==> config.mk <==
export PLATFORM = asap7
export DESIGN_NAME = keypad_scanner
export DESIGN_NICKNAME = d
export VERILOG_FILES = /design/src/rtl/chip8_keypad_pkg.sv /design/src/rtl/keypad_debounce.sv /design/src/rtl/keypad_scanner.sv
export SDC_FILE = /design/constraint.sdc
export NUM_CORES = 1
export LEC_CHECK = 0
export ABC_AREA = 0
export BUFFER_PORTS_ARGS = -buffer_cell BUFx2_ASAP7_75t_R
export CAP_MARGIN = 20
export CORE_UTILIZATION = 30
export CORNER = WC
export CTS_BUF_LIST = BUFx4_ASAP7_75t_R
export DETAILED_ROUTE_END_ITERATION = 7
export GPL_ROUTABILITY_DRIVEN = 0
export HOLD_SLACK_MARGIN = 5.0
export PLACE_DENSITY = 0.47
export SETUP_SLACK_MARGIN = 30.0
export SLEW_MARGIN = 20
export SYNTH_ARGS = -nofsm -noshare
export SYNTH_HDL_FRONTEND = slang
export SYNTH_HIERARCHICAL = 1
export SYNTH_MINIMUM_KEEP_SIZE = 0
export SYNTH_SLANG_ARGS = --single-unit
==> constraint.sdc <==
# times in ps, capacitances in fF
create_clock -name clk -period 800 [get_ports clk]
set_input_delay 120 -clock clk [delete_from_list [all_inputs] [get_ports clk]]
set_output_delay 120 -clock clk [all_outputs]
set_load 1 [all_outputs]
==> src/rtl/chip8_keypad_pkg.sv <==
// rtl/chip8_keypad_pkg.sv - shared key map and state encodings for the CHIP-8 keypad scanner
package chip8_keypad_pkg;

    // Hex value of the key at matrix position [row][col], COSMAC layout
    localparam logic [3:0] KEY_MAP [4][4] = '{
        '{4'h1, 4'h2, 4'h3, 4'hC},
        '{4'h4, 4'h5, 4'h6, 4'hD},
        '{4'h7, 4'h8, 4'h9, 4'hE},
        '{4'hA, 4'h0, 4'hB, 4'hF}
    };

    typedef enum logic [1:0] {
        SC_COL0,
        SC_COL1,
        SC_COL2,
        SC_COL3
    } scan_state_t;

    typedef enum logic [1:0] {
        W_IDLE,
        W_ARMED,
        W_HOLD
    } wait_state_t;

endpackage

==> src/rtl/keypad_debounce.sv <==
// rtl/keypad_debounce.sv - per-key frame-based debounce counter and stable bit
module keypad_debounce #(
    parameter int DEBOUNCE_FRAMES = 3
) (
    input  logic clk,
    input  logic rst_n,
    input  logic frame_strobe,
    input  logic raw,
    output logic stable,
    output logic flip
);

    localparam int CW = (DEBOUNCE_FRAMES < 2) ? 1 : $clog2(DEBOUNCE_FRAMES);

    logic [CW-1:0] cnt;

    // High in the strobe cycle whose clock edge toggles stable
    assign flip = frame_strobe && (raw != stable) && (cnt == CW'(DEBOUNCE_FRAMES - 1));

    always_ff @(posedge clk or negedge rst_n) begin
        if (!rst_n) begin
            cnt    <= '0;
            stable <= 1'b0;
        end else if (frame_strobe) begin
            if (raw == stable) begin
                cnt <= '0;
            end else if (flip) begin
                cnt    <= '0;
                stable <= ~stable;
            end else begin
                cnt <= cnt + 1'b1;
            end
        end
    end

endmodule

==> src/rtl/keypad_scanner.sv <==
// rtl/keypad_scanner.sv - 4x4 hex keypad scan, debounce and FX0A wait handshake (option: KEYPAD_GHOST_REJECT_EN)
module keypad_scanner
    import chip8_keypad_pkg::*;
#(
    parameter int SETTLE_CYCLES   = 4,
    parameter int DEBOUNCE_FRAMES = 3
) (
    input  logic        clk,
    input  logic        rst_n,
    input  logic [3:0]  row_n,
    output logic [3:0]  col_n,
    output logic [15:0] keys,
    output logic        any_key,
    input  logic        wait_req,
    output logic        wait_valid,
    output logic [3:0]  wait_key
);

    localparam int SW = $clog2(SETTLE_CYCLES + 1);

    logic [3:0]       row_s1, row_s2;
    scan_state_t      scan_state, scan_next;
    logic [SW-1:0]    settle_cnt, settle_next;
    logic [1:0]       col_idx;
    logic             active;
    logic             sample;
    logic             frame_strobe;
    logic             apply_strobe;
    logic [3:0][3:0]  raw;
    logic [15:0]      raw_hex;
    logic [15:0]      flip;
    logic [15:0]      released;
    logic [3:0]       rel_low;
    wait_state_t      w_state, w_next;
    logic             valid_next;
    logic [3:0]       key_next;

    assign col_idx = scan_state;

    // active holds the scan off for the cycle of reset release so col 0 gets a full slot
    assign col_n = active ? ~(4'b0001 << col_idx) : 4'b1111;

    always_ff @(posedge clk or negedge rst_n) begin
        if (!rst_n) begin
            row_s1       <= 4'b1111;
            row_s2       <= 4'b1111;
            scan_state   <= SC_COL0;
            settle_cnt   <= '0;
            active       <= 1'b0;
            frame_strobe <= 1'b0;
            raw          <= '0;
        end else begin
            row_s1       <= row_n;
            row_s2       <= row_s1;
            active       <= 1'b1;
            scan_state   <= scan_next;
            settle_cnt   <= settle_next;
            frame_strobe <= sample && (scan_state == SC_COL3);
            if (sample) begin
                for (int r = 0; r < 4; r++) begin
                    raw[r][col_idx] <= ~row_s2[r];
                end
            end
        end
    end

    always_comb begin
        scan_next   = scan_state;
        settle_next = settle_cnt;
        sample      = active && (settle_cnt == SW'(SETTLE_CYCLES));
        if (active) begin
            if (sample) begin
                settle_next = '0;
                case (scan_state)
                    SC_COL0: scan_next = SC_COL1;
                    SC_COL1: scan_next = SC_COL2;
                    SC_COL2: scan_next = SC_COL3;
                    SC_COL3: scan_next = SC_COL0;
                    default: scan_next = SC_COL0;
                endcase
            end else begin
                settle_next = settle_cnt + 1'b1;
            end
        end
    end

    always_comb begin
        raw_hex = '0;
        for (int r = 0; r < 4; r++) begin
            for (int c = 0; c < 4; c++) begin
                raw_hex[KEY_MAP[r][c]] = raw[r][c];
            end
        end
    end

`ifdef KEYPAD_GHOST_REJECT_EN
    // More than two pressed keys may include phantom keys; drop the whole frame
    assign apply_strobe = frame_strobe && ($countones(raw) <= 2);
`else
    assign apply_strobe = frame_strobe;
`endif

    for (genvar k = 0; k < 16; k++) begin : g_key
        keypad_debounce #(
            .DEBOUNCE_FRAMES(DEBOUNCE_FRAMES)
        ) u_debounce (
            .clk         (clk),
            .rst_n       (rst_n),
            .frame_strobe(apply_strobe),
            .raw         (raw_hex[k]),
            .stable      (keys[k]),
            .flip        (flip[k])
        );
    end

    assign released = flip & keys;

    always_comb begin
        rel_low = 4'h0;
        for (int k = 15; k >= 0; k--) begin
            if (released[k]) begin
                rel_low = 4'(k);
            end
        end
    end

    always_ff @(posedge clk or negedge rst_n) begin
        if (!rst_n) begin
            w_state    <= W_IDLE;
            wait_valid <= 1'b0;
            wait_key   <= 4'h0;
            any_key    <= 1'b0;
        end else begin
            w_state    <= w_next;
            wait_valid <= valid_next;
            wait_key   <= key_next;
            any_key    <= |(keys ^ flip);
        end
    end

    always_comb begin
        w_next     = w_state;
        valid_next = 1'b0;
        key_next   = wait_key;
        case (w_state)
            W_IDLE: begin
                if (wait_req) begin
                    w_next = W_ARMED;
                end
            end
            W_ARMED: begin
                if (!wait_req) begin
                    w_next = W_IDLE;
                end else if (|released) begin
                    valid_next = 1'b1;
                    key_next   = rel_low;
                    w_next     = W_HOLD;
                end
            end
            W_HOLD: begin
                if (!wait_req) begin
                    w_next = W_IDLE;
                end
            end
            default: w_next = W_IDLE;
        endcase
    end

endmodule

==> results of run 1 <==
[metrics by stage]
stage | total power [W] | instances | hold slack (ps) | cell area [µm²]
2_1_floorplan | 0.0001448 | 547 | 67.23 | 70.71
3_3_place_gp | 0.0001546 | 689 | 67.56 | 76.30
3_5_place_dp | 0.0001554 | 689 | 68.51 | 76.30
4_1_cts | 0.0002162 | 705 | 9.853 | 77.97
5_1_grt | 0.0002236 | 706 | 6.284 | 78.05
6_report | 0.0002146 | 706 | 16.44 | 78.05
[layout by cell type (no fill, tap or decap), types with 5 or more instances in the layout]
cell type | netlist | final
INVx1 | 99 | 98
TIEHIx1 | 17 | 88
DFFASRHQNx1 | 87 | 87
BUFx2 | 0 | 34
AND4x1 | 33 | 33
AO21x2 | 32 | 32
OR4x1 | 23 | 23
AND3x1 | 23 | 23
AND2x2 | 22 | 22
AO21x1 | 21 | 21
XOR2x2 | 17 | 17
OA21x2 | 17 | 17
XNOR2x1 | 16 | 16
NOR2x1 | 14 | 14
BUFx4 | 0 | 11
AO22x1 | 8 | 8
NAND2x1 | 8 | 8
OR3x1 | 7 | 7
OAI21x1 | 5 | 5
[final timing paths]
kind                         startpoint                         end  slack (ps)  depth (start not counted)
max                        apply_strobe                 wait_key[2]         185                          9
min                            row_n[3]                   row_s1[3]          16                          1
max reg2reg                apply_strobe                 wait_key[2]         185                          9
min reg2reg                   row_s1[2]                   row_s2[2]          67                          1
max in group asynchronous         rst_n                   row_s2[1]         568                          2
min in group asynchronous         rst_n  g_key[1].u_debounce/stable          51                          1
[cell type report]
type | instances | share of cell area [%]
inverters | 101 | 5.735
well taps | 110 | 4.110
repair buffers | 37 | 3.568
tie cells | 88 | 4.932
clock buffers | 10 | 1.308
multi-input cells | 267 | 37.25
flip-flops and latches | 87 | 42.26
clock inverters | 6 | 0.8407
[cell families after synthesis]
family / count (synthesis) / synth area share (%)
AOI/OAI and AO/OA: 99 / 15.89
xor gates and xnor gates: 35 / 8.648
buffers and inverters: 105 / 7.117
DFF: 87 / 48.78
other: 17 / 1.100
and+or+nand+nor: 133 / 18.46
[per-layer routing]
metal  global-route usage (%)  vias up  wire, µm
M7                          0        -         0
M1                          -     1696         -
M3                      11.63      163       660
M6                          0        0         0
M4                      1.705       26        79
M2                      13.21     2679       556
M5                      1.368        0        22
[flip-flops by register name (all words and copies together) (netlist names), 3 cells and up]
register / flops
g_key.u_debounce/stable: 16
g_key.u_debounce/cnt: 32
row_s2: 4
settle_cnt: 3
wait_key: 4
row_s1: 4
raw: 16
[timing repair]
item | 4_1_cts | 5_1_grt
hold endpoints to repair | 0 | 1
hold buffers | 0 | 1
setup endpoints to repair | 0 | 0
[power by group through the flow]
stage	clock [W]	sequential (W)	combinational [W]
after CTS	0.0000628	0.0000959	0.0000575
after floorplan	0	0.0000962	0.0000485
final	0.0000615	0.0000958	0.0000573
after detailed placement	0	0.0000981	0.0000573
after global routing	0.0000659	0.0000970	0.0000607
after global placement	0	0.0000980	0.0000566
==> summary.md, run 1 <==
| Metric | Value |
|---|---|
| Yosys warns | `48` |
| Pre-CTS setup slack | `188.2 ps` |
| Most frequent cell after synthesis | `INVx1` |
| Area occupied by multi-input gates | `29.07 µm²` |
| Power Dens Cells | `2749 mW/mm²` |
| Mapped Area | `67.61 µm²` |
| All-layer global routing usage | `5.715%` |
| Worst-path clk slew | `46 ps` |
| Number of global-route vias before repair | `4137` |
| CTS tree | `built` |
| Count of cell types in the netlist | `32` |
| Max Clock Freq | `1.625 GHz` |
| Final hold vios | `0` |
| Max_cap viols | `0` |
| Switching power | `0.00008076 W` |
| Final slew viol count | `0` |
| Cell count after synthesis | `476` |
| Post-CTS resize count | `0` |
| Clk Latency, worst-skew pair | `98 ps` |
| GRT overflow | `0` |
| Register cell area after layout | `32.98 µm²` |
| Post-CTS setup buffer count | `0` |
| Worst EP arrival | `682 ps` |
| Post-DP HPWL | `1006 µm` |
| Port Buf Inserts | `32` |
| Clock Skews | `7.815 ps` |
| Pleak | `835.7 nW` |
| N_diodes | `0` |
| Clock buffer depth | `2` |
| Synth top area cells | `DFFASRHQNx1, INVx1, AND4x1, AO21x2, XNOR2x1` |
| Avg Inst Size Synth | `0.1420 µm²` |
| Die height | `17.01 µm` |
| TNS Setup | `0 ps` |
| Initial Util | `30.44%` |
| Post-synth top area cell | `DFFASRHQNx1` |
| Main synth FF type | `DFFASRHQNx1` |
| Fin worst setup slack | `184.5 ps` |
| Routed Antenna Nets | `0` |
| Internal power | `0.0001330 W` |
| Fin crit period | `615.5 ps` |
| I/O Pins | `33` |
| Clk network pwr share | `28.6%` |
| Commonest cells post-synth | `INVx1, DFFASRHQNx1, AND4x1` |
| Residual DRC | `0` |
| Fillers | `1085` |
| Worst Path Required | `867 ps` |
| Max-slew headroom | `31.16%` |
| Core Util, Final | `35.14%` |
| Sink Count | `87` |
| Seq pwr share | `44.7%` |
| CP endpoint kind | `flip-flop` |
| Number of CTS-inserted buffers | `9` |
| Unrepaired setup endpoints after global routing | `false` |
| Share of cells above drive strength 1 | `25.84%` |
| Final wirelength | `1320 µm` |
| Slowest CP cell | `DFFASRHQNx1` |
| CP Cell Sequence | `INVx2 > BUFx2 > AND3x1 > AND2x2 > AO22x1 > OR4x1 > OAI21x1 > OR4x1 > OAI21x1` |
| CP Class | `reg -> reg` |
| Final Cycle Share | `76.93%` |
| Initial DRC count | `60` |
| Worst path top cell family by delay | `simple AND/OR/NAND/NOR gates` |
| Sequential-to-total area share from yosys stat | `48.78%` |
| Avg WL per Cell | `1.870 µm` |
| Top-area cell type share of the netlist area | `48.78%` |
| Startpoint Class | `flip-flop` |
| 1st-pass router iterations | `4` |
| Avg Vias per Cell | `6.465` |
| Hold Path Class | `in -> reg` |
| First-pass GRT wire length | `2081 µm` |
| Peak VDD IR | `901.2 µV` |
| Core area | `222.1 µm²` |
| CP bufs+invs | `2` |
| Worst stage delay on the critical path | `100 ps` |
| Flops & latches, synth | `87` |
| Slew @ Worst Pin | `220.3 ps` |
| Pin count of the biggest net entering global routing | `54` |
| Vias | `4564` |
| Root buf cell | `BUFx4` |
| Area grow syn2layout | `15.44%` |
| Gate power share | `26.7%` |
| Status | `finished, final reports clean` |
| Die area | `289.4 µm²` |
| Final setup violation count | `0` |
| Layout Nets | `598` |
| Switching part of the total | `37.64%` |
| Row cnt | `55` |
| # H-tree levels | `3` |
| Worst-path maximum fanout | `27` |
| Chip width | `17.01 µm` |
| Ys async rst share | `100.0%` |
(Power assumes the default switching activity.)
==> run 2, diff against run 1 <==
--- a/config.mk
+++ b/config.mk
@@ -14,7 +14,7 @@
 export DETAILED_ROUTE_END_ITERATION = 7
 export GPL_ROUTABILITY_DRIVEN = 0
 export HOLD_SLACK_MARGIN = 5.0
-export PLACE_DENSITY = 0.47
+export PLACE_DENSITY = 0.49
 export SETUP_SLACK_MARGIN = 30.0
 export SLEW_MARGIN = 20
 export SYNTH_ARGS = -nofsm -noshare
==> constraint.sdc (replaced) <==
# times in ps, capacitances in fF
create_clock -name clk -period 499 [get_ports clk]
set_input_delay 74.85 -clock clk [delete_from_list [all_inputs] [get_ports clk]]
set_output_delay 74.85 -clock clk [all_outputs]
set_load 1 [all_outputs]
==> run 2 against run 1 <==
Cell area increased by 6.8%; first-iteration DRC count grew 97%; utilization increased by 2.4 points; clock power grew 52%; sequential power is 60% higher.
==> summary.md, run 2 (same netlist as run 1, synthesis figures left out) <==
| Metric | Value |
|---|---|
| Slew @ Worst Pin | `126.4 ps (-93.91 ps)` |
| Switching part of the total | `37.52% (-0.12 points)` |
| I/O Pins | `33 (unchanged)` |
| Final Cycle Share | `97.82% (+21 points)` |
| Avg WL per Cell | `1.837 µm (-1.7%)` |
| Clock buffer depth | `2 (unchanged)` |
| First-pass GRT wire length | `2203 µm (+5.9%)` |
| Top Registers | `g_key.u_debounce/cnt: 32 flops, g_key.u_debounce/stable: 16 flops, raw: 16 flops` |
| Core area | `222.1 µm² (unchanged)` |
| CP Cell Sequence | `BUFx6f > INVx5 > AND3x1 > AND2x2 > AO22x2 > OR4x1 > OAI21x1 > OR2x2 > OA22x2` |
| GRT overflow | `0 (unchanged)` |
| Power Dens Cells | `4143 mW/mm² (+51%)` |
| # H-tree levels | `3 (unchanged)` |
| Dpl cells | `717 (+4.1%)` |
| Routed wl M4 | `83 µm (+5.1%)` |
| Hold Path Class | `in -> reg` |
| All-layer global routing usage | `6.083% (+0.37 points)` |
| 1st-pass router iterations | `4 (unchanged)` |
| Max Clock Freq | `2.049 GHz (+26%)` |
| Core Util, Final | `37.53% (+2.4 points)` |
| Routed wl M3 | `697 µm (+5.6%)` |
| Pre-CTS setup slack | `-1.105 ps (-189.3 ps)` |
| Max-slew headroom | `60.51% (+29 points)` |
| Final wirelength | `1400 µm (+6.1%)` |
| Seq pwr share | `44.4% (-0.3 points)` |
| Share of cells above drive strength 1 | `32.98% (+7.1 points)` |
| Unrepaired setup endpoints after global routing | `true` |
| Final slew viol count | `0 (unchanged)` |
| Final setup violation count | `0 (unchanged)` |
| Post-DP HPWL | `1006 µm (about the same)` |
| Worst Path Required | `567 ps (-300 ps)` |
| Commonest non-fill, non-tap cell in the layout | `INVx1` |
| Die height | `17.01 µm (unchanged)` |
| CTS tree | `built` |
| CP endpoint kind | `flip-flop` |
| Internal power | `0.0002148 W (+62%)` |
| Clk network pwr share | `27.1% (-1.5 points)` |
| Most frequent cells in the layout | `INVx1, TIEHIx1, DFFASRHQNx1` |
| Root buf cell | `BUFx4` |
| Avg Vias per Cell | `6.213 (-3.9%)` |
| M2 Wirelength | `599 µm (+7.7%)` |
| Status | `finished, final reports clean` |
| Sink Count | `87 (unchanged)` |
| Gate power share | `28.5% (+1.8 points)` |
| Routed Antenna Nets | `0 (unchanged)` |
| Most flops, register | `g_key.u_debounce/cnt` |
| CP bufs+invs | `2 (unchanged)` |
| Worst stage delay on the critical path | `100 ps (about the same)` |
| Row cnt | `55 (unchanged)` |
| Initial Util | `30.44% (unchanged)` |
| Number of CTS-inserted buffers | `9 (unchanged)` |
| Worst EP arrival | `556 ps (-126 ps)` |
| Number of global-route vias before repair | `4453 (+7.6%)` |
| Peak VDD IR | `1353 µV (+50%)` |
| Max_cap viols | `0 (unchanged)` |
| CP Class | `reg -> reg` |
| Max reg flops | `32 (unchanged)` |
| Vias | `4734 (+3.7%)` |
| Clock Skews | `7.452 ps (-0.3631 ps)` |
| Chip width | `17.01 µm (unchanged)` |
| Residual DRC | `0 (unchanged)` |
| Worst-path clk slew | `45 ps (about the same)` |
| Initial DRC count | `118 (+97%)` |
| Worst-path maximum fanout | `5 (-81%)` |
| Fin worst setup slack | `10.90 ps (-173.6 ps)` |
| Pin count of the biggest net entering global routing | `57 (+5.6%)` |
| Total chip power | `0.0003454 W (+61%)` |
| Final hold vios | `0 (unchanged)` |
| Clk Latency, worst-skew pair | `97 ps (about the same)` |
| Switching power | `0.0001296 W (+60%)` |
| Fin crit period | `488.1 ps (-127.4 ps)` |
| Die area | `289.4 µm² (unchanged)` |
| Layout Nets | `654 (+9.4%)` |
| Port Buf Inserts | `32 (unchanged)` |
| Area grow syn2layout | `23.29%` |
| Slowest CP cell | `DFFASRHQNx1` |
| Startpoint Class | `flip-flop` |
| Pleak | `972.4 nW (+16%)` |
| Fin cells | `762 (+7.9%)` |
| Worst path top cell family by delay | `simple AND/OR/NAND/NOR gates` |
| N_diodes | `0 (unchanged)` |
run 2: changes by cell type in the layout (fill, tap and decap cells not counted), sizes merged:
cell,previous run,this run
BUF,47,99
INV,107,109
CKINVDC,0,2
run 2: stage by stage:
stage                     cell area (µm²)  setup TNS [ps]  hold WS [ps]
after floorplan                     70.82          -22.30         32.01
after global placement              78.51               0         67.28
after detailed placement            78.51          -2.111         68.03
after CTS                           82.54               0         14.84
after global routing                83.35               0         13.04
final                               83.35               0         23.14
run 2: power by group through the flow:
stage | clock network [W] | registers, W | logic [W]
global route | 0.000101 | 0.000155 | 0.000104
detailed placement | 0 | 0.000158 | 0.0000917
finish | 0.0000935 | 0.000153 | 0.0000984
floorplan | 0 | 0.000154 | 0.0000772
global placement | 0 | 0.000157 | 0.0000904
CTS | 0.0000969 | 0.000154 | 0.0000972
run 2: worst min-delay path: cells and delay by family:
kind / cells / cell delay, ps
buffers and inverters: 3 / 76
run 2: final cells by class:
type / count / area, µm²
clock buffer: 9 / 0.9185
clock inverter: 7 / 1.094
fill: 1107 / 138.8
inverter: 101 / 4.534
multi-input combinational: 267 / 29.20
sequential: 87 / 32.98
tap: 110 / 3.208
tie: 88 / 3.849
timing repair buffer: 90 / 7.305
timing repair inverter: 3 / 0.2624
run 2: repair_timing:
action / CTS / global route
setup buffers: 12 / 1
gates cloned: 3 / 0
pin swaps: 5 / 6
setup endpoints to repair: 6 / 6
resized for setup: 13 / 1
hold endpoints to repair: 5 / 12
hold buffers: 9 / 2
run 2: per-layer routing:
metal | up-vias | GRT usage [%] | part of all wire (%)
M1 | 1806 | - | -
M2 | 2708 | 14.09 | 43
M3 | 200 | 12.53 | 50
M4 | 20 | 1.664 | 5.9
M5 | 0 | 1.382 | 1.5
M6 | 0 | 0 | 0
M7 | - | 0 | 0
run 2: final timing paths:
kind	depth (start not counted)	endpoint	slack, ps	start
min in group asynchronous	3	g_key[2].u_debounce/stable	26	rst_n
worst min register to register	1	row_s2[0]	65	row_s1[0]
max in group asynchronous	4	row_s2[2]	383	rst_n
worst min-delay path	3	row_s1[1]	23	row_n[1]
worst max-delay path	9	wait_key[0]	11	apply_strobe
worst max register to register	9	wait_key[0]	11	apply_strobe
==> run 3, diff against run 2 <==
--- a/config.mk
+++ b/config.mk
@@ -16,9 +16,8 @@
 export HOLD_SLACK_MARGIN = 5.0
 export PLACE_DENSITY = 0.49
 export SETUP_SLACK_MARGIN = 30.0
+export SKIP_LAST_GASP = 1
 export SLEW_MARGIN = 20
 export SYNTH_ARGS = -nofsm -noshare
 export SYNTH_HDL_FRONTEND = slang
-export SYNTH_HIERARCHICAL = 1
-export SYNTH_MINIMUM_KEEP_SIZE = 0
 export SYNTH_SLANG_ARGS = --single-unit
==> run 3 against run 2 <==
Global-route usage decreased by 0.12 points; first-iteration DRC count decreased by 23%; non-clock buffer count decreased by 12; clock skew increased by 0.55 ps; cell count decreased by 6.6%; critical path depth decreased by 1; combinational power increased by 24%; hold slack got worse by 2.9 ps; fmax increased by 3.8%; critical endpoint is now wait_key[2]; largest cell class unchanged.
==> summary.md, run 3 <==
| Metric | Value |
|---|---|
| Max Clock Freq | `2.127 GHz (+3.8%)` |
| Final hold vios | `0 (unchanged)` |
| Startpoint Class | `flip-flop` |
| Most frequent cell after synthesis | `DFFASRHQNx1` |
| Unrepaired setup endpoints after global routing | `true` |
| Busiest grt layer | `M2` |
| Initial Util | `30.35% (-0.083 points)` |
| Most flops, register | `g_key.u_debounce.cnt` |
| Core area | `213.4 µm² (-3.9%)` |
| Count of cell types in the netlist | `29 (-9.4%)` |
| 1st-pass router iterations | `4 (unchanged)` |
| Commonest non-fill, non-tap cell in the layout | `TIEHIx1` |
| Yosys warns | `1 (-98%)` |
| GRT overflow | `0 (unchanged)` |
| Fin crit period | `470.1 ps (-18.04 ps)` |
| Residual DRC | `0 (unchanged)` |
| I/O Pins | `33 (unchanged)` |
| CP Class | `reg -> reg` |
| Avg Vias per Cell | `6.249 (+0.58%)` |
| Share of cells above drive strength 1 | `27.98% (-5.0 points)` |
| Commonest cells post-synth | `DFFASRHQNx1, INVx1, NAND2x1` |
| Top Registers | `g_key.u_debounce.cnt: 32 flops, g_key.u_debounce.stable: 16 flops, raw: 16 flops` |
| CP endpoint kind | `flip-flop` |
| Flops & latches, synth | `87 (unchanged)` |
| Port Buf Inserts | `32 (unchanged)` |
| Worst path top cell family by delay | `simple AND/OR/NAND/NOR gates` |
| Ys async rst share | `100.0% (unchanged)` |
| Die height | `16.69 µm (-1.9%)` |
| Max reg flops | `32 (unchanged)` |
| All-layer global routing usage | `5.966% (-0.12 points)` |
| Final setup violation count | `0 (unchanged)` |
| Avg Inst Size Synth | `0.1427 µm² (+0.44%)` |
| Hold Path Class | `in -> async` |
| Chip width | `16.69 µm (-1.9%)` |
| Max-slew headroom | `44.63% (-16 points)` |
| M4 usage | `2.052% (+0.39 points)` |
| Total chip power | `0.0004011 W (+16%)` |
| Worst EP arrival | `538 ps (-18 ps)` |
| Max_cap viols | `0 (unchanged)` |
| Synth top area cells | `DFFASRHQNx1, INVx1, OA21x2, NAND2x1, AND3x1` |
| CTS tree | `built` |
| Initial DRC count | `91 (-23%)` |
| Final wirelength | `1331 µm (-4.9%)` |
| Area grow syn2layout | `19.07%` |
| Worst Path Required | `567 ps (about the same)` |
| Sink Count | `87 (unchanged)` |
| Pleak | `823.8 nW (-15%)` |
| Post-DP HPWL | `959 µm (-4.6%)` |
| CP Cell Sequence | `BUFx6f > BUFx12f > OR5x1 > AND4x1 > AND4x2 > NOR2x2 > AND3x1 > OR2x2` |
| Power Dens Cells | `5201 mW/mm² (+26%)` |
| Sequential-to-total area share from yosys stat | `50.92% (+2.1 points)` |
| Clock Skews | `7.998 ps (+0.5453 ps)` |
| Worst stage delay on the critical path | `106 ps (+6 ps)` |
| Main synth FF type | `DFFASRHQNx1` |
| Pin count of the biggest net entering global routing | `42 (-26%)` |
| Number of global-route vias before repair | `4221 (-5.2%)` |
| Routed Antenna Nets | `0 (unchanged)` |
| Slowest CP cell | `DFFASRHQNx1` |
| Peak VDD IR | `1402 µV (+3.6%)` |
| Clock buffer depth | `2 (unchanged)` |
| Clk Latency, worst-skew pair | `98 ps (about the same)` |
| Root buf cell | `BUFx4` |
| Row cnt | `54 (-1.8%)` |
| Worst-path maximum fanout | `14 (+9)` |
| Grt M3 use | `12.36% (-0.18 points)` |
| CP bufs+invs | `2 (unchanged)` |
| # H-tree levels | `3 (unchanged)` |
| Slew @ Worst Pin | `177.2 ps (+50.82 ps)` |
| Top-area cell type share of the netlist area | `50.92% (+2.1 points)` |
| Number of CTS-inserted buffers | `9 (unchanged)` |
| Worst-path clk slew | `42 ps (-2 ps)` |
| Vias | `4449 (-6.0%)` |
| Avg WL per Cell | `1.869 µm (+1.7%)` |
| Cell count after synthesis | `454 (-4.6%)` |
| First-pass GRT wire length | `2119 µm (-3.8%)` |
| Post-synth top area cell | `DFFASRHQNx1` |
| GRT M2 Usage | `13.62% (-0.46 points)` |
| Final slew viol count | `0 (unchanged)` |
| Status | `finished, final reports clean` |
| Die area | `278.6 µm² (-3.7%)` |
| Mapped Area | `64.76 µm² (-4.2%)` |
| Most frequent cells in the layout | `TIEHIx1, DFFASRHQNx1, INVx1` |
| Fillers | `1040 (-6.1%)` |
| Final Cycle Share | `94.20% (-3.6 points)` |
| Layout Nets | `606 (-7.3%)` |
| N_diodes | `0 (unchanged)` |
| Core Util, Final | `36.14% (-1.4 points)` |
==> run 3: cell types whose count changed in the layout (fill, tap and decap cells not counted), sizes merged, moves of 8 or more <==
cell and change:
BUF -12, NOR2 -9, OR5 +16, NAND2 +27, OA21 +14, AND2 -9
OAI21 +12, AO21 -28, INV -15, AND3 +8, AND4 -24, XNOR2 -9
==> run 3: area by class of cell <==
class / count / area, µm² / share of cell area (%)
clock buffers: 9 / 0.9185 / 1.191
clock inverters: 7 / 0.5978 / 0.7752
inverters: 87 / 3.849 / 4.991
multi-input cells: 248 / 25.62 / 33.22
flip-flops and latches: 87 / 32.98 / 42.77
well taps: 108 / 3.149 / 4.084
tie cells: 88 / 3.849 / 4.991
repair buffers: 78 / 6.153 / 7.979
==> run 3: power breakdown <==
group	internal [W]	switching, W	total [W]
clock	0.0000311	0.0000589	0.0000900
sequential	0.000154	0.0000352	0.000189
combinational	0.0000697	0.0000517	0.000122
total	0.000255	0.000146	0.000401
==> run 3: per-layer routing <==
layer,part of all wire [%],wire [µm]
M7,0,0
M6,0,0
M5,1.2,16
M4,5.6,74
M3,51,684
M2,42,556
==> run 3: cell families after synthesis <==
group / count (synthesis) / share of synthesized area (%)
compound gates: 86 / 13.94
xor+xnor: 19 / 4.705
buf+inv: 118 / 9.500
flops: 87 / 50.92
other cells: 1 / 0.06754
simple gates: 143 / 20.87
==> run 3: repair_timing <==
item | 4_1_cts | 5_1_grt
setup buffers | 7 | 2
hold buffers | 10 | 0
endpoints found under the setup margin | 6 | 5
pin swaps | 13 | 4
gates cloned | 1 | 0
gates resized for setup | 6 | 2
endpoints found under the hold margin | 12 | 0
==> run 3: worst paths after layout <==
path | start | to | slack (ps) | cells after the start
setup / recovery | apply_strobe | wait_key[2] | 29 | 8
hold / removal | rst_n | g_key[0].u_debounce.cnt[1] | 20 | 2
setup reg to reg | apply_strobe | wait_key[2] | 29 | 8
hold reg to reg | row_s1[2] | row_s2[2] | 67 | 1
max in group asynchronous | rst_n | g_key[5].u_debounce.cnt[1] | 316 | 3
min in group clk | row_n[3] | row_s1[3] | 24 | 3
==> run 3: through the flow <==
step	setup WS [ps]	cell area, µm²	std cells	hold WS, ps	setup TNS [ps]
floorplan	33.09	68.57	541	32.01	0
global placement	2.959	73.79	676	67.34	0
detailed placement	-2.061	73.79	676	68.37	-2.061
CTS	22.45	76.89	710	19.73	0
global route	17.55	77.11	712	14.60	0
finish	28.94	77.11	712	20.23	0
